## src/rtl/bus_mailbox.sv

```systemverilog
// ---------------------------------------------------------------------------
// bus_mailbox
//
// External-bus responder giving the 6502 a byte-wide bidirectional mailbox
// to an on-board host stream. Two FIFOs are provided:
//   H2C: host pushes with valid/ready, CPU pops by reading DATA.
//   C2H: CPU pushes by writing DATA, host drains with valid/ready.
// Register window (offset from BASE_ADDR):
//   +0 DATA    read pops H2C head, write pushes C2H
//   +1 STATUS  {3'b0, underflow, overflow, c2h_empty, c2h_full, h2c_nonempty}
//              write 1 to bit3/bit4 clears the matching sticky flag
//   +2 IRQ_EN  bit0 = irq on H2C non-empty, bit1 = irq on C2H empty
//   +3 COUNT   H2C occupancy (read only)
//
// Ports:
//   i_clk, i_reset_n          clock and synchronous active-low reset
//   i_phi2, i_addr, i_rw,     CPU bus as seen on the MCU external pins
//   i_data
//   o_data, o_sel             combinational read data and window decode
//   i_h2c_data/valid,         host -> CPU stream
//   o_h2c_ready
//   o_c2h_data/valid,         CPU -> host stream
//   i_c2h_ready
//   o_irq                     registered level interrupt request
// ---------------------------------------------------------------------------
module bus_mailbox #(
   parameter logic [15:0] BASE_ADDR  = 16'hB000,
   parameter int          FIFO_DEPTH = 8
) (
   input  logic        i_clk,
   input  logic        i_reset_n,
   input  logic        i_phi2,
   input  logic [15:0] i_addr,
   input  logic        i_rw,
   input  logic [7:0]  i_data,
   output logic [7:0]  o_data,
   output logic        o_sel,
   input  logic [7:0]  i_h2c_data,
   input  logic        i_h2c_valid,
   output logic        o_h2c_ready,
   output logic [7:0]  o_c2h_data,
   output logic        o_c2h_valid,
   input  logic        i_c2h_ready,
   output logic        o_irq
);

   localparam int AW = $clog2(FIFO_DEPTH);
   localparam int CW = AW + 1;

   // FIFO storage (no reset needed: pointers/counts define validity)
   logic [7:0]    h2c_mem [FIFO_DEPTH];
   logic [7:0]    c2h_mem [FIFO_DEPTH];

   logic [AW-1:0] h2c_wr_ptr_reg, h2c_wr_ptr_next;
   logic [AW-1:0] h2c_rd_ptr_reg, h2c_rd_ptr_next;
   logic [CW-1:0] h2c_count_reg,  h2c_count_next;
   logic [AW-1:0] c2h_wr_ptr_reg, c2h_wr_ptr_next;
   logic [AW-1:0] c2h_rd_ptr_reg, c2h_rd_ptr_next;
   logic [CW-1:0] c2h_count_reg,  c2h_count_next;
   logic          overflow_reg,   overflow_next;
   logic          underflow_reg,  underflow_next;
   logic [1:0]    irq_en_reg,     irq_en_next;
   logic          irq_reg,        irq_next;
   logic          phi2_q_reg;
   logic          run_reg;        // low until the first edge after reset release

   // Address decode: subtracting the base makes the window test a single
   // unsigned compare.
   logic [15:0]   addr_off;
   logic [1:0]    reg_off;

   logic h2c_full, h2c_empty, c2h_full, c2h_empty;
   logic commit;
   logic cpu_rd_data, cpu_wr_data, status_wr, irq_en_wr;
   logic h2c_push, h2c_pop, c2h_push, c2h_pop;
   logic overflow_set, underflow_set;
   logic [7:0] status_val;

   assign addr_off = i_addr - BASE_ADDR;
   assign o_sel    = (addr_off < 16'd4);
   assign reg_off  = addr_off[1:0];

   assign h2c_full  = (h2c_count_reg == CW'(FIFO_DEPTH));
   assign h2c_empty = (h2c_count_reg == '0);
   assign c2h_full  = (c2h_count_reg == CW'(FIFO_DEPTH));
   assign c2h_empty = (c2h_count_reg == '0);

   assign o_h2c_ready = i_reset_n && run_reg && !h2c_full;
   assign o_c2h_valid = i_reset_n && !c2h_empty;
   assign o_c2h_data  = c2h_mem[c2h_rd_ptr_reg];
   assign o_irq       = irq_reg;

   // One commit per bus cycle: only the clk edge that first sees phi2 low
   // after it was high qualifies, no matter how long phi2 was high.
   assign commit = i_reset_n && phi2_q_reg && !i_phi2 && o_sel;

   assign cpu_rd_data = commit &&  i_rw && (reg_off == 2'd0);
   assign cpu_wr_data = commit && !i_rw && (reg_off == 2'd0);
   assign status_wr   = commit && !i_rw && (reg_off == 2'd1);
   assign irq_en_wr   = commit && !i_rw && (reg_off == 2'd2);

   // All decisions use pre-edge state: a full FIFO never accepts even if
   // it is being popped in the same cycle.
   assign h2c_push      = i_h2c_valid && o_h2c_ready;
   assign h2c_pop       = cpu_rd_data && !h2c_empty;
   assign underflow_set = cpu_rd_data &&  h2c_empty;
   assign c2h_push      = cpu_wr_data && !c2h_full;
   assign overflow_set  = cpu_wr_data &&  c2h_full;
   assign c2h_pop       = o_c2h_valid && i_c2h_ready;

   assign status_val = {3'b000, underflow_reg, overflow_reg,
                        c2h_empty, c2h_full, !h2c_empty};

   // Read mux: current state only, no preview of a pending pop.
   always_comb begin
      o_data = 8'h00;
      if (o_sel && i_rw) begin
         case (reg_off)
            2'd0:    o_data = h2c_empty ? 8'h00 : h2c_mem[h2c_rd_ptr_reg];
            2'd1:    o_data = status_val;
            2'd2:    o_data = {6'b000000, irq_en_reg};
            default: o_data = 8'(h2c_count_reg);
         endcase
      end
   end

   always_comb begin
      h2c_wr_ptr_next = h2c_wr_ptr_reg + AW'(h2c_push);
      h2c_rd_ptr_next = h2c_rd_ptr_reg + AW'(h2c_pop);
      h2c_count_next  = h2c_count_reg + CW'(h2c_push) - CW'(h2c_pop);
      c2h_wr_ptr_next = c2h_wr_ptr_reg + AW'(c2h_push);
      c2h_rd_ptr_next = c2h_rd_ptr_reg + AW'(c2h_pop);
      c2h_count_next  = c2h_count_reg + CW'(c2h_push) - CW'(c2h_pop);

      overflow_next  = (overflow_reg  && !(status_wr && i_data[3])) || overflow_set;
      underflow_next = (underflow_reg && !(status_wr && i_data[4])) || underflow_set;
      irq_en_next    = irq_en_wr ? i_data[1:0] : irq_en_reg;

      // IRQ reflects the state after this edge, hence the _next terms.
      irq_next = (irq_en_next[0] && (h2c_count_next != '0)) ||
                 (irq_en_next[1] && (c2h_count_next == '0));
   end

   always_ff @(posedge i_clk) begin
      if (!i_reset_n) begin
         h2c_wr_ptr_reg <= '0;
         h2c_rd_ptr_reg <= '0;
         h2c_count_reg  <= '0;
         c2h_wr_ptr_reg <= '0;
         c2h_rd_ptr_reg <= '0;
         c2h_count_reg  <= '0;
         overflow_reg   <= 1'b0;
         underflow_reg  <= 1'b0;
         irq_en_reg     <= 2'b00;
         irq_reg        <= 1'b0;
         phi2_q_reg     <= 1'b0;
         run_reg        <= 1'b0;
      end else begin
         h2c_wr_ptr_reg <= h2c_wr_ptr_next;
         h2c_rd_ptr_reg <= h2c_rd_ptr_next;
         h2c_count_reg  <= h2c_count_next;
         c2h_wr_ptr_reg <= c2h_wr_ptr_next;
         c2h_rd_ptr_reg <= c2h_rd_ptr_next;
         c2h_count_reg  <= c2h_count_next;
         overflow_reg   <= overflow_next;
         underflow_reg  <= underflow_next;
         irq_en_reg     <= irq_en_next;
         irq_reg        <= irq_next;
         phi2_q_reg     <= i_phi2;
         run_reg        <= 1'b1;
      end
   end

   always_ff @(posedge i_clk) begin
      if (h2c_push) begin
         h2c_mem[h2c_wr_ptr_reg] <= i_h2c_data;
      end
      if (c2h_push) begin
         c2h_mem[c2h_wr_ptr_reg] <= i_data;
      end
   end

endmodule

```

## config.mk

```make
export PLATFORM = asap7
export DESIGN_NAME = bus_mailbox
export DESIGN_NICKNAME = d
export VERILOG_FILES = /design/src/rtl/bus_mailbox.sv
export SDC_FILE = /design/constraint.sdc
export NUM_CORES = 1
export LEC_CHECK = 0
export BUFFER_PORTS_ARGS = -buffer_cell BUFx3_ASAP7_75t_R
export CAP_MARGIN = 20
export CORE_UTILIZATION = 40
export CORNER = WC
export CTS_CLUSTER_SIZE = 10
export DETAILED_ROUTE_END_ITERATION = 10
export PLACE_DENSITY_LB_ADDON = 0.12
export SYNTH_ARGS = -nofsm -noshare
export SYNTH_HDL_FRONTEND = slang
export SYNTH_SLANG_ARGS = --single-unit
```

## constraint.sdc

```tcl
# times in ps, capacitances in fF
create_clock -name i_clk -period 835 [get_ports i_clk]
set_input_delay 167 -clock i_clk [delete_from_list [all_inputs] [get_ports i_clk]]
set_output_delay 167 -clock i_clk [all_outputs]
set_load 1 [all_outputs]
```

## asap7_excerpts/config.mk

```make
# Excerpt of asap7/config.mk
# A value set with ?= is a default, which the design's own settings replace.
export DONT_USE_CELLS          = *x1p*_ASAP7* *xp*_ASAP7*
export DONT_USE_CELLS          += SDF* ICG*
export IO_PLACER_H             ?= M4
export IO_PLACER_V             ?= M5
export PLACE_DENSITY ?= 0.60
export MIN_ROUTING_LAYER       ?= M2
export MIN_CLK_ROUTING_LAYER   ?= M4
export MAX_ROUTING_LAYER       ?= M7
```

## asap7_excerpts/tech.lef

```lef
# Excerpt of asap7/lef/asap7_tech_1x_201209.lef
LAYER M1
  TYPE ROUTING ;
  DIRECTION VERTICAL ;
  PITCH 0.036 ;
  WIDTH 0.018 ;
END M1
LAYER M2
  TYPE ROUTING ;
  DIRECTION HORIZONTAL ;
  WIDTH 0.018 ;
  PITCH 0.045 0.036 ;
END M2
LAYER M3
  TYPE ROUTING ;
  DIRECTION VERTICAL ;
  PITCH 0.036 ;
  WIDTH 0.018 ;
END M3
LAYER M4
  TYPE ROUTING ;
  DIRECTION HORIZONTAL ;
  PITCH 0.048 ;
  WIDTH 0.024 ;
END M4
LAYER M5
  TYPE ROUTING ;
  DIRECTION VERTICAL ;
  PITCH 0.048 ;
  WIDTH 0.024 ;
END M5
LAYER M6
  TYPE ROUTING ;
  DIRECTION HORIZONTAL ;
  PITCH 0.064 ;
  WIDTH 0.032 ;
END M6
LAYER M7
  TYPE ROUTING ;
  DIRECTION VERTICAL ;
  PITCH 0.064 ;
  WIDTH 0.032 ;
  TYPE ROUTING ;
  DIRECTION VERTICAL ;
END M7
# Excerpt of asap7/lef/asap7sc7p5t_28_R_1x_220121a.lef
SITE asap7sc7p5t
  CLASS CORE ;
  SIZE 0.054 BY 0.270 ;
END asap7sc7p5t
```

## asap7_excerpts/setRC.tcl

```tcl
# Excerpt of asap7/setRC.tcl
# Resistance in kohm and capacitance in fF, per um of wire. Final timing uses extracted values instead.
set_layer_rc -layer M2 -resistance 4.62311E-02 -capacitance 1.84542E-01
set_layer_rc -layer M3 -resistance 3.63251E-02 -capacitance 1.53955E-01
set_layer_rc -layer M4 -resistance 2.03083E-02 -capacitance 1.89434E-01
set_layer_rc -layer M5 -resistance 1.93005E-02 -capacitance 1.71593E-01
set_layer_rc -layer M6 -resistance 1.18619E-02 -capacitance 1.76146E-01
set_layer_rc -layer M7 -resistance 1.25311E-02 -capacitance 1.47030E-01
set_wire_rc -signal -resistance 3.23151E-02 -capacitance 1.73323E-01
set_wire_rc -clock -resistance 5.13971E-02 -capacitance 1.44549E-01
```

## asap7_excerpts/cells.lib

```liberty
/* Excerpt of the cell library that the flow read, with its values unchanged. Cells: for some kinds
   of gate, the type with the most instances after synthesis (run 1). It also covers part of the
   worst setup path after layout (run 1). Delay tables are given for some arcs of that path, cut to
   the rows and columns near its slews and loads. Of an arc's conditions, only those that set its
   delay on the path are kept. The other tables are samples, cut to their first index points. Units
   and nominal conditions, the same in each file, are given once. Everything else is left out. */
/* asap7/lib/NLDM/asap7sc7p5t_AO_RVT_SS_nldm_211120.lib.gz */
library (asap7sc7p5t_AO_RVT_SS_nldm_211120) {
  delay_model : table_lookup;
  capacitive_load_unit (1,ff);
  leakage_power_unit : "1pW";
  time_unit : "1ps";
  voltage_unit : "1V";
  nom_temperature : 100;
  nom_voltage : 0.63;
  operating_conditions (PVT_0P63V_100C) {
    process : 1;
    temperature : 100;
    voltage : 0.63;
  }
  lu_table_template (delay_template_7x7_x1) {
    variable_1 : input_net_transition;
    variable_2 : total_output_net_capacitance;
  }
  cell (AO21x1_ASAP7_75t_R) {
    area : 0.08748;
    pin (Y) {
      direction : output;
      function : "(A1 * A2) + (B)";
      timing () {
        related_pin : "B";
        timing_sense : positive_unate;
        timing_type : combinational;
        when : "(!A1 * A2)";
        cell_fall (delay_template_7x7_x1) {
          index_1 ("10, 20, 40, 80");
          index_2 ("0.72, 1.44");
          values ( \
            "32.5565, 37.1781", \
            "34.9007, 39.5338", \
            "39.6074, 44.2429", \
            "46.4002, 51.3717" \
          );
        }
      }
    }
    pin (A1) {
      direction : input;
      capacitance : 0.514506;
    }
    pin (A2) {
      direction : input;
      capacitance : 0.528252;
    }
    pin (B) {
      direction : input;
      capacitance : 0.529141;
    }
  }
}
/* asap7/lib/NLDM/asap7sc7p5t_INVBUF_RVT_SS_nldm_220122.lib.gz */
library (asap7sc7p5t_INVBUF_RVT_SS_nldm_211120) {
  lu_table_template (delay_template_7x7_x1) {
    variable_1 : input_net_transition;
    variable_2 : total_output_net_capacitance;
  }
  cell (BUFx3_ASAP7_75t_R) {
    area : 0.08748;
    pin (Y) {
      direction : output;
      function : "A";
      timing () {
        related_pin : "A";
        timing_sense : positive_unate;
        timing_type : combinational;
        cell_rise (delay_template_7x7_x1) {
          index_1 ("10, 20");
          index_2 ("1.44, 2.88");
          values ( \
            "23.3848, 27.1437", \
            "27.1431, 30.8771" \
          );
        }
      }
    }
    pin (A) {
      direction : input;
      capacitance : 0.587707;
    }
  }
  cell (INVx1_ASAP7_75t_R) {
    area : 0.04374;
    pin (Y) {
      direction : output;
      function : "!A";
      timing () {
        related_pin : "A";
        timing_sense : negative_unate;
        timing_type : combinational;
        cell_fall (delay_template_7x7_x1) {
          index_1 ("80, 160, 320");
          index_2 ("2.88, 5.76, 11.52");
          values ( \
            "44.0278, 61.344, 89.3587", \
            "60.0924, 84.6722, 119.795", \
            "82.2933, 116.631, 166.354" \
          );
        }
      }
    }
    pin (A) {
      direction : input;
      capacitance : 0.578766;
    }
  }
}
/* asap7/lib/NLDM/asap7sc7p5t_OA_RVT_SS_nldm_211120.lib.gz */
library (asap7sc7p5t_OA_RVT_SS_nldm_211120) {
  lu_table_template (delay_template_7x7_x1) {
    variable_1 : input_net_transition;
    variable_2 : total_output_net_capacitance;
  }
  cell (OA211x2_ASAP7_75t_R) {
    area : 0.11664;
    pin (Y) {
      direction : output;
      function : "(A1 * B * C) + (A2 * B * C)";
      timing () {
        related_pin : "A2";
        timing_sense : positive_unate;
        timing_type : combinational;
        cell_fall (delay_template_7x7_x1) {
          index_1 ("5, 10, 20, 40, 80, 160");
          index_2 ("1.44, 2.88");
          values ( \
            "48.666, 54.7872", \
            "50.0065, 56.1222", \
            "52.4528, 58.554", \
            "58.2497, 64.3504", \
            "70.5449, 76.6304", \
            "88.66, 95.2225" \
          );
        }
      }
    }
    pin (A1) {
      direction : input;
      capacitance : 0.452518;
    }
    pin (A2) {
      direction : input;
      capacitance : 0.481403;
    }
    pin (B) {
      direction : input;
      capacitance : 0.364942;
    }
    pin (C) {
      direction : input;
      capacitance : 0.375156;
    }
  }
  cell (OA21x2_ASAP7_75t_R) {
    area : 0.10206;
    leakage_power () {
      value : 2495.68;
    }
    pin (Y) {
      direction : output;
      function : "(A1 * B) + (A2 * B)";
      timing () {
        related_pin : "A1";
        timing_sense : positive_unate;
        timing_type : combinational;
        cell_rise (delay_template_7x7_x1) {
          index_1 ("10, 20");
          index_2 ("1.44, 2.88");
          values ( \
            "31.7284, 37.5386", \
            "35.1807, 40.9632" \
          );
        }
      }
    }
    pin (A1) {
      direction : input;
      capacitance : 0.513005;
    }
    pin (A2) {
      direction : input;
      capacitance : 0.542924;
    }
    pin (B) {
      direction : input;
      capacitance : 0.531608;
    }
  }
}
/* asap7/lib/NLDM/asap7sc7p5t_SEQ_RVT_SS_nldm_220123.lib */
library (asap7sc7p5t_SEQ_RVT_SS_nldm_220123) {
  lu_table_template (delay_template_7x7) {
    variable_1 : input_net_transition;
    variable_2 : total_output_net_capacitance;
  }
  power_lut_template (passive_power_template_7x1) {
    variable_1 : input_transition_time;
  }
  cell (DFFHQNx1_ASAP7_75t_R) {
    area : 0.2916;
    leakage_power () {
      value : 3148.24;
    }
    pin (QN) {
      direction : output;
      function : "IQN";
    }
    pin (CLK) {
      direction : input;
      capacitance : 0.446638;
      internal_power () {
        when : "(!D * !QN)";
        fall_power (passive_power_template_7x1) {
          index_1 ("5, 10");
          values ( \
            "0.451302, 0.449199" \
          );
        }
      }
    }
    pin (D) {
      direction : input;
      capacitance : 0.524726;
    }
    ff (IQN,IQNN) {
      clocked_on : "CLK";
      next_state : "!D";
    }
  }
  cell (DFFHQNx2_ASAP7_75t_R) {
    area : 0.30618;
    pin (QN) {
      direction : output;
      function : "IQN";
      timing () {
        related_pin : "CLK";
        timing_sense : non_unate;
        timing_type : rising_edge;
        cell_rise (delay_template_7x7) {
          index_1 ("20, 40");
          index_2 ("5.76, 11.52, 23.04");
          values ( \
            "107.081, 129.742, 168.996", \
            "113.881, 136.535, 175.774" \
          );
        }
      }
    }
    pin (CLK) {
      direction : input;
      capacitance : 0.44817;
    }
    pin (D) {
      direction : input;
      capacitance : 0.52508;
    }
    ff (IQN,IQNN) {
      clocked_on : "CLK";
      next_state : "!D";
    }
  }
}
/* asap7/lib/NLDM/asap7sc7p5t_SIMPLE_RVT_SS_nldm_211120.lib.gz */
library (asap7sc7p5t_SIMPLE_RVT_SS_nldm_211120) {
  lu_table_template (delay_template_7x7_x1) {
    variable_1 : input_net_transition;
    variable_2 : total_output_net_capacitance;
  }
  power_lut_template (power_template_7x7_x1) {
    variable_1 : input_transition_time;
    variable_2 : total_output_net_capacitance;
  }
  cell (NAND2x1_ASAP7_75t_R) {
    area : 0.08748;
    leakage_power () {
      value : 1019.9;
    }
    pin (Y) {
      direction : output;
      function : "(!A) + (!B)";
      internal_power () {
        related_pin : "B";
        rise_power (power_template_7x7_x1) {
          index_1 ("5, 10, 20");
          index_2 ("0.72, 1.44");
          values ( \
            "0.154834, 0.159677", \
            "0.148475, 0.154539", \
            "0.143537, 0.146808" \
          );
        }
      }
    }
    pin (A) {
      direction : input;
      capacitance : 0.924899;
    }
    pin (B) {
      direction : input;
      capacitance : 0.924444;
    }
  }
  cell (OR3x1_ASAP7_75t_R) {
    area : 0.08748;
    pin (Y) {
      direction : output;
      function : "(A) + (B) + (C)";
      timing () {
        related_pin : "C";
        timing_sense : positive_unate;
        timing_type : combinational;
        cell_fall (delay_template_7x7_x1) {
          index_1 ("20, 40");
          index_2 ("0.72, 1.44, 2.88");
          values ( \
            "46.2898, 51.8108, 60.8392", \
            "49.9615, 55.4759, 64.4735" \
          );
        }
      }
    }
    pin (A) {
      direction : input;
      capacitance : 0.549179;
    }
    pin (B) {
      direction : input;
      capacitance : 0.510903;
    }
    pin (C) {
      direction : input;
      capacitance : 0.511424;
    }
  }
}
```

* The excerpt's cells in the synthesized netlist (run 1)
** Cells by type
- DFFHQNx1 :: count 155, total area 45.198 sq um
- NAND2x1 :: count 144, total area 12.597 sq um
- OA21x2 :: count 99, total area 10.104 sq um
- INVx1 :: count 87, total area 3.805 sq um
- AO21x1 :: count 65, total area 5.686 sq um
- OA211x2 :: count 58, total area 6.765 sq um
- OR3x1 :: count 32, total area 2.799 sq um
- BUFx3 :: count 9, total area 0.787 sq um
- other types (19) :: count 232, total area 22.599 sq um
- total :: count 881, total area 110.341 sq um

* Slew, load and delay along the final worst setup path (run 1)
Extracted parasitics: loads include the wires, and delays are computed at the effective capacitance, not at the whole load.
** Start of the path
- Kind :: register to output
- Clock arrival at the launching flip-flop :: 123.7 ps
** Arcs
- DFFHQNx2 :: timing arc CLK to QN, edge in and out rise to rise, wire delay to the input 0.0 ps, input slew 25.1 ps, fanout 18, output load 13.08 fF, arc delay 136.0 ps, output arrival 259.7 ps
- INVx1 :: timing arc A to Y, edge in and out rise to fall, wire delay to the input 0.7 ps, input slew 117.4 ps, fanout 10, output load 6.88 fF, arc delay 77.8 ps, output arrival 338.2 ps
- OA211x2 :: timing arc A2 to Y, edge in and out fall to fall, wire delay to the input 0.4 ps, input slew 94.7 ps, fanout 1, output load 0.61 fF, arc delay 70.3 ps, output arrival 409.0 ps
- AO21x1 :: timing arc B to Y, edge in and out fall to fall, wire delay to the input 0.0 ps, input slew 20.4 ps, fanout 1, output load 0.63 fF, arc delay 34.4 ps, output arrival 443.4 ps
- OA211x2 :: timing arc A2 to Y, edge in and out fall to fall, wire delay to the input 0.1 ps, input slew 16.4 ps, fanout 1, output load 1.09 fF, arc delay 50.0 ps, output arrival 493.5 ps
- OR3x1 :: timing arc C to Y, edge in and out fall to fall, wire delay to the input 0.2 ps, input slew 22.4 ps, fanout 1, output load 0.70 fF, arc delay 46.5 ps, output arrival 540.2 ps
- INVx1 :: timing arc A to Y, edge in and out fall to rise, wire delay to the input 0.1 ps, input slew 18.3 ps, fanout 1, output load 0.65 fF, arc delay 14.1 ps, output arrival 554.4 ps
- OA21x2 :: timing arc A1 to Y, edge in and out rise to rise, wire delay to the input 0.1 ps, input slew 15.3 ps, fanout 1, output load 0.66 fF, arc delay 30.4 ps, output arrival 584.8 ps
- BUFx3 :: timing arc A to Y, edge in and out rise to rise, wire delay to the input 0.1 ps, input slew 14.2 ps, fanout 1, output load 1.57 fF, arc delay 25.2 ps, output arrival 610.1 ps
** At the end point
- Arrival :: 610.3 ps
- Data required time :: 668.0 ps
- Setup slack :: 57.7 ps

==> results of run 1 <==
-- cells by family (layout without fill, tap and decap cells) --
family | after synthesis | count (layout) | share of synthesized area [%]
flip-flops | 155 | 155 | 41.0
buffers and inverters | 153 | 186 | 8.54
AND/OR/NAND/NOR | 316 | 316 | 25.7
adder cells (fa/ha/maj) | 2 | 2 | 0.370
AO/OA/AOI/OAI | 243 | 243 | 22.7
XOR/XNOR | 12 | 12 | 1.74
-- synth_stat cells (9+ instances only) --
master    number
AND3x1        28
OR2x2         14
DFFHQNx1     155
INVx1         87
OA21x2        99
OR4x1         13
AO21x1        65
BUFx2         51
AND2x2        20
NAND2x1      144
BUFx3          9
NOR2x1        53
XNOR2x2       12
OA211x2       58
OR3x1         32
OAI21x1       11
-- area by class of cell --
type                       instances  area [um2]  area share [%]
clock inverter                     9        1.81            1.49
clock buffer                      23        5.16            4.26
tap                              122        3.56            2.94
inverter                          87        3.81            3.14
multi-input combinational        573        55.7            46.0
timing repair buffer              67        5.74            4.75
sequential                       155        45.3            37.4
-- through the flow --
step | setup slack [ps] | instances | util, % | hold slack (ps) | power, mW
floorplan | 54.4 | 881 | - | 93.5 | 0.252
global placement | 68.2 | 1004 | 41.8 | 96.8 | 0.263
detailed placement | 66.0 | 1004 | 41.8 | 96.3 | 0.263
CTS | 52.2 | 1036 | 44.3 | 68.8 | 0.443
global route | 33.0 | 1036 | 44.3 | 64.8 | 0.452
finish | 57.7 | 1036 | 44.3 | 72.3 | 0.440
-- routing by layer --
layer,GRT usage [%],vias to the layer above
M1,-,2956
M4,1.63,59
M7,0,-
M5,2.03,0
M2,17.5,3824
M6,0,0
M3,15.7,208
-- worst reg2reg max path: cells and delay by family, from the launching register on --
kind            cells  stage delay, ps
xor+xnor            2             105
flops               1             104
simple gates        6             334
compound gates      2              78
fa+ha+maj           1              38
-- power groups by stage --
| stage | combinational (mW) | clock (mW) | sequential [mW] |
|---|---|---|---|
| 2_1_floorplan | 0.0520 | 0 | 0.200 |
| 3_3_place_gp | 0.0622 | 0 | 0.201 |
| 3_5_place_dp | 0.0622 | 0 | 0.201 |
| 4_1_cts | 0.0624 | 0.185 | 0.195 |
| 5_1_grt | 0.0654 | 0.191 | 0.195 |
| 6_report | 0.0617 | 0.183 | 0.195 |
-- worst max-delay path by stage --
stage | startpoint | to | depth (start not counted)
final | h2c_rd_ptr_reg[1]$_SDFF_PN0_ | o_data[0] | 8
after global routing | h2c_rd_ptr_reg[1]$_SDFF_PN0_ | o_data[0] | 8
after CTS | h2c_rd_ptr_reg[1]$_SDFF_PN0_ | o_data[0] | 8
after detailed placement | i_addr[9] | o_irq$_SDFF_PN0_ | 12
after global placement | i_addr[9] | o_irq$_SDFF_PN0_ | 12
after floorplan | i_addr[9] | o_irq$_SDFF_PN0_ | 14
==> key figures, run 1 <==
Status
  • Status: completed

CTS
  • Post-CTS sizing: 0
  • Latest clock arrival within the worst-skew pair: 126 ps
  • CTS Sinks: 155
  • CTS Buf Count: 17
  • Maximum level of the CTS H-tree: 4
  • CTS tree: built
  • Clk slew on worst S/H paths: 25 ps
  • CTS Buffer Depth: 2
  • Clock root buffer: BUFx4
  • # hold bufs at CTS: 0
  • Setup Buffers After CTS: 0

Power
  • Peak VDD IR: 1.65 mV
  • Net switching power: 0.108 mW
  • Leakage: 1630 nW
  • Sw frac: 24.6%
  • Flop pwr share: 44.3%
  • Combinational Power Share: 14.0%
  • Cell-internal power: 0.330 mW
  • Clock power frac: 41.7%
  • Power Density: 3630 mW/mm2

Worst setup path
  • Worst reg2reg setup slack: 168 ps
  • Crit path max-delay cell type: DFFHQNx2
  • Worst setup EP type: output pin
  • Slowest stage delay, CP: 136 ps
  • Crit path kind: reg2out
  • Cell Chain, Critical Path: INVx1 -> OA211x2 -> AO21x1 -> OA211x2 -> OR3x1 -> INVx1 -> OA21x2 -> BUFx3
  • WP buf/inv: 3
  • CP max FO: 18
  • Crit start category: flip-flop
  • Worst reg2reg path endpoint: o_irq$_SDFF_PN0_
  • Worst r2r src: h2c_count_reg[0]$_SDFF_PN0_
  • Arrival time at the worst endpoint: 610 ps
  • CP required: 668 ps
  • R2R cell count: 11
  • Delay-heaviest family, CP: compound AO/OA/AOI/OAI gates

Synth
  • Mapped Avg Cell Area: 0.125 um2
  • Primary FF master, synth: DFFHQNx1
  • Async SR Flop Fraction: 0%
  • Mapped Cells: 881
  • Synth Register Bits: 155
  • Synth warn: 1
  • Synth Cell Area: 110 um2
  • Yosys top cell area share: 41.0%
  • Fraction of the yosys area taken by sequential cells: 41.0%
  • Area leader, netlist: DFFHQNx1
  • Post-synth net total: 921
  • Netlist cell types: 27
  • Largest cells by area after synthesis: DFFHQNx1 41%, NAND2x1 11%, OA21x2 9.2%

Timing
  • Fmax: 1290 MHz
  • RSZ-0062 raised after global routing: false
  • Max_slew headroom: 20.7%
  • Worst clock skew: 9.79 ps
  • Fin. Hold Viols: 0
  • Setup TNS: 0 ps
  • Tcrit/Tclk final: 93.1%
  • Setup-failing EPs final: 0
  • Slew Viols, Final: 0
  • Slew @ Worst Pin: 254 ps
  • Min Tclk post-route: 777 ps

Worst hold path
  • WHS Path Cells: 2
  • Min-delay src: i_phi2
  • Hold crit path type: in2reg
  • Endpoint, Worst Hold: phi2_q_reg$_SDFF_PN0_

Drt
  • Drt first pass iters: 3
  • DR WL M3: 1040 um
  • DR vias/cell: 6.80
  • ANT nets after route: 0
  • DRT M2 WL: 932 um
  • Routed M4 length: 91 um
  • 1st-iter DRT viols: 153
  • Residual DRC count: 0
  • Routed via count: 7047
  • Total wire length: 2120 um
  • Max Used Layer: M5
  • Wire length per cell: 2.05 um

Floorplan
  • Num ports: 58
  • Die Span X: 18.6 um
  • Die area: 346 um2
  • Row count: 61
  • Die Y: 18.6 um
  • Core ar.: 273 um2
  • Initial core utilization: 40.4%

Global route
  • Vias in the first global route: 6430
  • First-pass GRT wire length: 3310 um
  • Maximum number of pins on one net before global-route repair: 43
  • GRT Total Usage: 7.58%
  • Grt total ovfl: 0

Final layout
  • Commonest cells after routing, fill and taps aside: 151 x DFFHQNx1, 144 x NAND2x1, 99 x OA21x2
  • Fillers: 1427
  • Biggest regs: c2h_mem x64, h2c_mem x64
  • Area grow syn2layout: 9.71%
  • Commonest non-fill, non-tap cell in the layout: DFFHQNx1
  • Layout cell share with drive strength beyond 1: 33.6%
  • N_diodes: 0
  • Design Area, Final: 121 um2
  • Post-layout net count: 941

Flow run
  • Max-cap violations: 0

Place
  • Port Buffers: 57
  • Dpl hpwl: 1400 um
  • Final RePlAce weighted congestion: 0.528
  • Area of placed instances: 114 um2
(Power assumes the default switching activity.)
==> run 2, diff against run 1 <==
RECOVER_POWER = 25   (was unset)
==> key figures, run 2 (synthesis results as in run 1) <==
Power
  • Net switching power: 0.108 mW
  • Power Density: 3630 mW/mm2
  • Clock power frac: 41.7%
  • Total power: 0.440 mW
  • Leakage: 1630 nW
  • Cell-internal power: 0.330 mW
  • Sw frac: 24.6%
  • Flop pwr share: 44.3%
  • Combinational Power Share: 14.0%
  • Peak VDD IR: 1.65 mV

Floorplan
  • Die area: 346 um2
  • Die Y: 18.6 um
  • Die Span X: 18.6 um
  • Core ar.: 273 um2
  • Row count: 61
  • Initial core utilization: 40.4%
  • Num ports: 58

CTS
  • CTS Buffer Depth: 2
  • Clk slew on worst S/H paths: 25 ps
  • Latest clock arrival within the worst-skew pair: 126 ps
  • # hold bufs at CTS: 0
  • CTS Buf Count: 17
  • CTS tree: built
  • CTS Sinks: 155
  • Maximum level of the CTS H-tree: 4
  • Post-CTS sizing: 0
  • Clock root buffer: BUFx4
  • Setup Buffers After CTS: 0

Global route
  • Grt total ovfl: 0
  • GRT Total Usage: 7.58%
  • First-pass GRT wire length: 3310 um
  • Vias in the first global route: 6430
  • Maximum number of pins on one net before global-route repair: 43

Timing
  • Slew @ Worst Pin: 254 ps
  • Slew Viols, Final: 0
  • Worst clock skew: 9.79 ps
  • Setup TNS: 0 ps
  • Tcrit/Tclk final: 93.1%
  • Fmax: 1290 MHz
  • Fin. Hold Viols: 0
  • Min Tclk post-route: 777 ps
  • Setup-failing EPs final: 0
  • RSZ-0062 raised after global routing: false
  • Max_slew headroom: 20.7%

Final layout
  • Commonest cells after routing, fill and taps aside: 151 x DFFHQNx1, 144 x NAND2x1, 99 x OA21x2
  • N_diodes: 0
  • Layout cell share with drive strength beyond 1: 33.6%
  • Post-layout net count: 941
  • Area grow syn2layout: 9.67%
  • Biggest regs: c2h_mem x64, h2c_mem x64
  • Commonest non-fill, non-tap cell in the layout: DFFHQNx1

Worst setup path
  • CP max FO: 18
  • Worst setup EP type: output pin
  • Delay-heaviest family, CP: compound AO/OA/AOI/OAI gates
  • WP buf/inv: 3
  • Slowest stage delay, CP: 136 ps
  • Crit path max-delay cell type: DFFHQNx2
  • Arrival time at the worst endpoint: 610 ps
  • Cell Chain, Critical Path: INVx1 -> OA211x2 -> AO21x1 -> OA211x2 -> OR3x1 -> INVx1 -> OA21x2 -> BUFx3
  • CP required: 668 ps
  • Crit start category: flip-flop
  • Crit path kind: reg2out

Place
  • Dpl hpwl: 1400 um
  • Final RePlAce weighted congestion: 0.528
  • Port Buffers: 57

Worst hold path
  • Hold crit path type: in2reg

Drt
  • Total wire length: 2120 um
  • 1st-iter DRT viols: 153
  • ANT nets after route: 0
  • DR vias/cell: 6.80
  • Drt first pass iters: 3
  • Wire length per cell: 2.05 um
  • Routed via count: 7044
  • Residual DRC count: 0

Status
  • Status: completed

Flow run
  • Max-cap violations: 0
run 2: changes by cell type in the layout (fill, tap and decap cells not counted):
cell / before / now
BUFx3: 59 / 56
BUFx2: 9 / 12
run 2: layout make-up:
cell class | instances | area [um2]
clock buffer | 23 | 5.16
clock inverter | 9 | 1.81
fill | 1430 | 152
inverter | 87 | 3.81
multi-input combinational | 573 | 55.7
sequential | 155 | 45.3
tap | 122 | 3.56
timing repair buffer | 67 | 5.70
run 2: path summary, 6_finish.rpt:
| path | startpoint | end | slack, ps | depth (start not counted) |
|---|---|---|---|---|
| worst max-delay path | h2c_rd_ptr_reg[1]$_SDFF_PN0_ | o_data[0] | 58 | 8 |
| worst min-delay path | i_phi2 | phi2_q_reg$_SDFF_PN0_ | 72 | 2 |
| worst max register to register | h2c_count_reg[0]$_SDFF_PN0_ | o_irq$_SDFF_PN0_ | 168 | 11 |
| worst min register to register | c2h_mem[6][6]$_DFFE_PP_ | c2h_mem[6][6]$_DFFE_PP_ | 97 | 2 |
run 2: routing by layer:
layer / vias to the layer above / part of all wire, % / GRT usage [%] / wire (um)
M7: - / 0 / 0 / 0
M6: 0 / 0 / 0 / 0
M5: 0 / 2.5 / 2.03 / 54
M4: 59 / 4.3 / 1.63 / 91
M3: 206 / 49 / 15.7 / 1040
M2: 3823 / 44 / 17.5 / 932
M1: 2956 / - / - / -
run 2: worst register-to-register path, stage delays in order, from the launching register on:
cell	delay (ps)
DFFHQNx1	104
AND4x1	52
NOR2x1	48
AND2x2	55
AND3x1	67
OAI21x1	29
FAx1	38
XNOR2x2	64
XNOR2x2	41
OR2x2	35
OR5x1	76
AO32x1	48
run 2: power groups by stage:
stage	clock network (mW)	registers (mW)	logic (mW)
6_report	0.183	0.195	0.0616
3_5_place_dp	0	0.201	0.0622
5_1_grt	0.191	0.195	0.0654
4_1_cts	0.185	0.195	0.0624
3_3_place_gp	0	0.201	0.0622
2_1_floorplan	0	0.200	0.0520
run 2: through the flow:
stage / hold WS (ps) / instances / worst slack [ps] / instance area (um2) / util (%)
after global placement: 96.8 / 1004 / 68.2 / 114 / 41.8
after CTS: 68.8 / 1036 / 52.2 / 121 / 44.3
final: 72.3 / 1036 / 57.6 / 121 / 44.3
after detailed placement: 96.3 / 1004 / 66.0 / 114 / 41.8
after floorplan: 93.5 / 881 / 54.4 / 110 / -
after global routing: 64.8 / 1036 / 33.0 / 121 / 44.3
==> run 3, diff against run 2 <==
CTS_BUF_LIST = BUFx8_ASAP7_75t_R   (was unset)
==> key figures, run 3 (synthesis results as in run 1) <==
Status
  • Status: completed

Timing
  • RSZ-0062 raised after global routing: false
  • Tcrit/Tclk final: 89.6%
  • Fin. Hold Viols: 0
  • Setup TNS: 0 ps
  • Worst clock skew: 7.84 ps
  • Hold Slack: 96.7 ps
  • Slew Viols, Final: 0
  • Min Tclk post-route: 748 ps
  • Slew @ Worst Pin: 256 ps
  • Max_slew headroom: 20.0%
  • Setup-failing EPs final: 0
  • Fmax: 1340 MHz

Final layout
  • Layout cell share with drive strength beyond 1: 33.5%
  • Area grow syn2layout: 8.06%
  • Post-Layout Cell Count: 1036
  • Design Area, Final: 119 um2
  • Fillers: 1438
  • Biggest regs: c2h_mem x64, h2c_mem x64
  • Commonest cells after routing, fill and taps aside: 151 x DFFHQNx1, 144 x NAND2x1, 99 x OA21x2
  • Commonest non-fill, non-tap cell in the layout: DFFHQNx1
  • Post-layout net count: 941
  • N_diodes: 0

CTS
  • CTS Buffer Depth: 2
  • Clk slew on worst S/H paths: 27 ps
  • Setup Buffers After CTS: 0
  • Maximum level of the CTS H-tree: 4
  • Latest clock arrival within the worst-skew pair: 92 ps
  • Clock root buffer: BUFx8
  • Post-CTS sizing: 0
  • CTS tree: built
  • CTS Sinks: 155
  • # hold bufs at CTS: 0
  • CTS Buf Count: 17

Drt
  • Wire length per cell: 2.06 um
  • Residual DRC count: 0
  • DR vias/cell: 6.81
  • ANT nets after route: 0
  • Routed via count: 7059
  • 1st-iter DRT viols: 156
  • Total wire length: 2130 um
  • Drt first pass iters: 3

Worst setup path
  • Slowest stage delay, CP: 138 ps
  • Arrival time at the worst endpoint: 581 ps
  • Crit path kind: reg2out
  • Worst r2r src: h2c_count_reg[0]$_SDFF_PN0_
  • Worst reg2reg path endpoint: o_irq$_SDFF_PN0_
  • Worst setup EP type: output pin
  • CP required: 668 ps
  • R2R cell count: 11
  • Worst Setup SP: h2c_rd_ptr_reg[1]$_SDFF_PN0_
  • WP buf/inv: 3
  • WP depth: 8
  • Delay-heaviest family, CP: compound AO/OA/AOI/OAI gates
  • CP endpoint: o_data[0]
  • CP max FO: 18
  • Cell Chain, Critical Path: INVx1 -> OA211x2 -> AO21x1 -> OA211x2 -> OR3x1 -> INVx1 -> OA21x2 -> BUFx3
  • Crit path max-delay cell type: DFFHQNx2
  • Worst reg2reg setup slack: 173 ps
  • Crit start category: flip-flop

Place
  • Port Buffers: 57
  • Dpl hpwl: 1400 um
  • Area of placed instances: 114 um2
  • Placed cell count: 1004
  • Final RePlAce weighted congestion: 0.528

Floorplan
  • Num ports: 58
  • Row count: 61
  • Die area: 346 um2
  • Initial core utilization: 40.4%
  • Die Y: 18.6 um
  • Die Span X: 18.6 um
  • Core ar.: 273 um2

Power
  • Power Density: 3270 mW/mm2
  • Leakage: 1590 nW
  • Peak VDD IR: 1.23 mV

Global route
  • GRT Total Usage: 7.58%
  • Maximum number of pins on one net before global-route repair: 43
  • First-pass GRT wire length: 3320 um
  • Vias in the first global route: 6412
  • Grt total ovfl: 0

Worst hold path
  • Hold crit path type: reg2reg

Flow run
  • Max-cap violations: 0
## run 3: cell count changes in the layout (fill, tap and decap cells not counted)
cell,previous run,this run
BUFx10,18,0
BUFx24,3,0
BUFx3,56,55
BUFx4,1,0
BUFx8,0,17
INVx1,87,88
INVx2,0,2
INVx4,0,3
## run 3: cell type report
cell class	instances	area, um2	share of cell area [%]
clock inverter	15	2.23	1.87
inverter	87	3.81	3.19
tap	122	3.56	2.98
timing repair buffer	67	5.69	4.77
multi-input combinational	573	55.7	46.7
sequential	155	45.3	38.0
clock buffer	17	2.97	2.49
## run 3: worst reg2reg max path, delay by kind of cell, from the launching register on
family                     cells  stage delay (ps)
adders and majority gates      1               38
xor gates and xnor gates       2              105
and+or+nand+nor                6              331
AOI/OAI and AO/OA              2               78
DFF                            1              105
## run 3: through the flow
step / power (mW) / utilization (%) / setup slack [ps]
floorplan: 0.252 / - / 54.4
global placement: 0.263 / 41.8 / 68.2
detailed placement: 0.263 / 41.8 / 66.0
CTS: 0.393 / 43.7 / 84.9
global route: 0.402 / 43.7 / 67.1
finish: 0.390 / 43.7 / 86.6
## run 3: worst min path at each step
| stage | start | endpoint | depth (start not counted) | slack, ps |
|---|---|---|---|---|
| 3_3_place_gp | c2h_mem[6][6]$_DFFE_PP_ | c2h_mem[6][6]$_DFFE_PP_ | 2 | 97 |
| 3_5_place_dp | c2h_mem[6][6]$_DFFE_PP_ | c2h_mem[6][6]$_DFFE_PP_ | 2 | 96 |
| 5_1_grt | i_phi2 | phi2_q_reg$_SDFF_PN0_ | 2 | 99 |
| 4_1_cts | c2h_mem[6][6]$_DFFE_PP_ | c2h_mem[6][6]$_DFFE_PP_ | 2 | 97 |
| 2_1_floorplan | h2c_mem[6][0]$_DFFE_PP_ | h2c_mem[6][0]$_DFFE_PP_ | 2 | 94 |
| 6_report | c2h_mem[6][6]$_DFFE_PP_ | c2h_mem[6][6]$_DFFE_PP_ | 2 | 97 |
## run 3: routing by layer
metal / wire (um) / up-vias / part of all wire [%] / GRT usage [%]
M1: - / 2956 / - / -
M2: 936 / 3827 / 44 / 17.6
M3: 1040 / 221 / 49 / 15.6
M4: 96 / 55 / 4.5 / 1.63
M5: 52 / 0 / 2.4 / 2.03
M6: 0 / 0 / 0 / 0
M7: 0 / - / 0 / 0
## run 3: power breakdown
group | internal, mW | switching (mW) | leakage, nW
registers | 0.187 | 0.00692 | 496
clock network | 0.0619 | 0.0723 | 78.9
logic | 0.0337 | 0.0268 | 1010
total | 0.283 | 0.106 | 1590
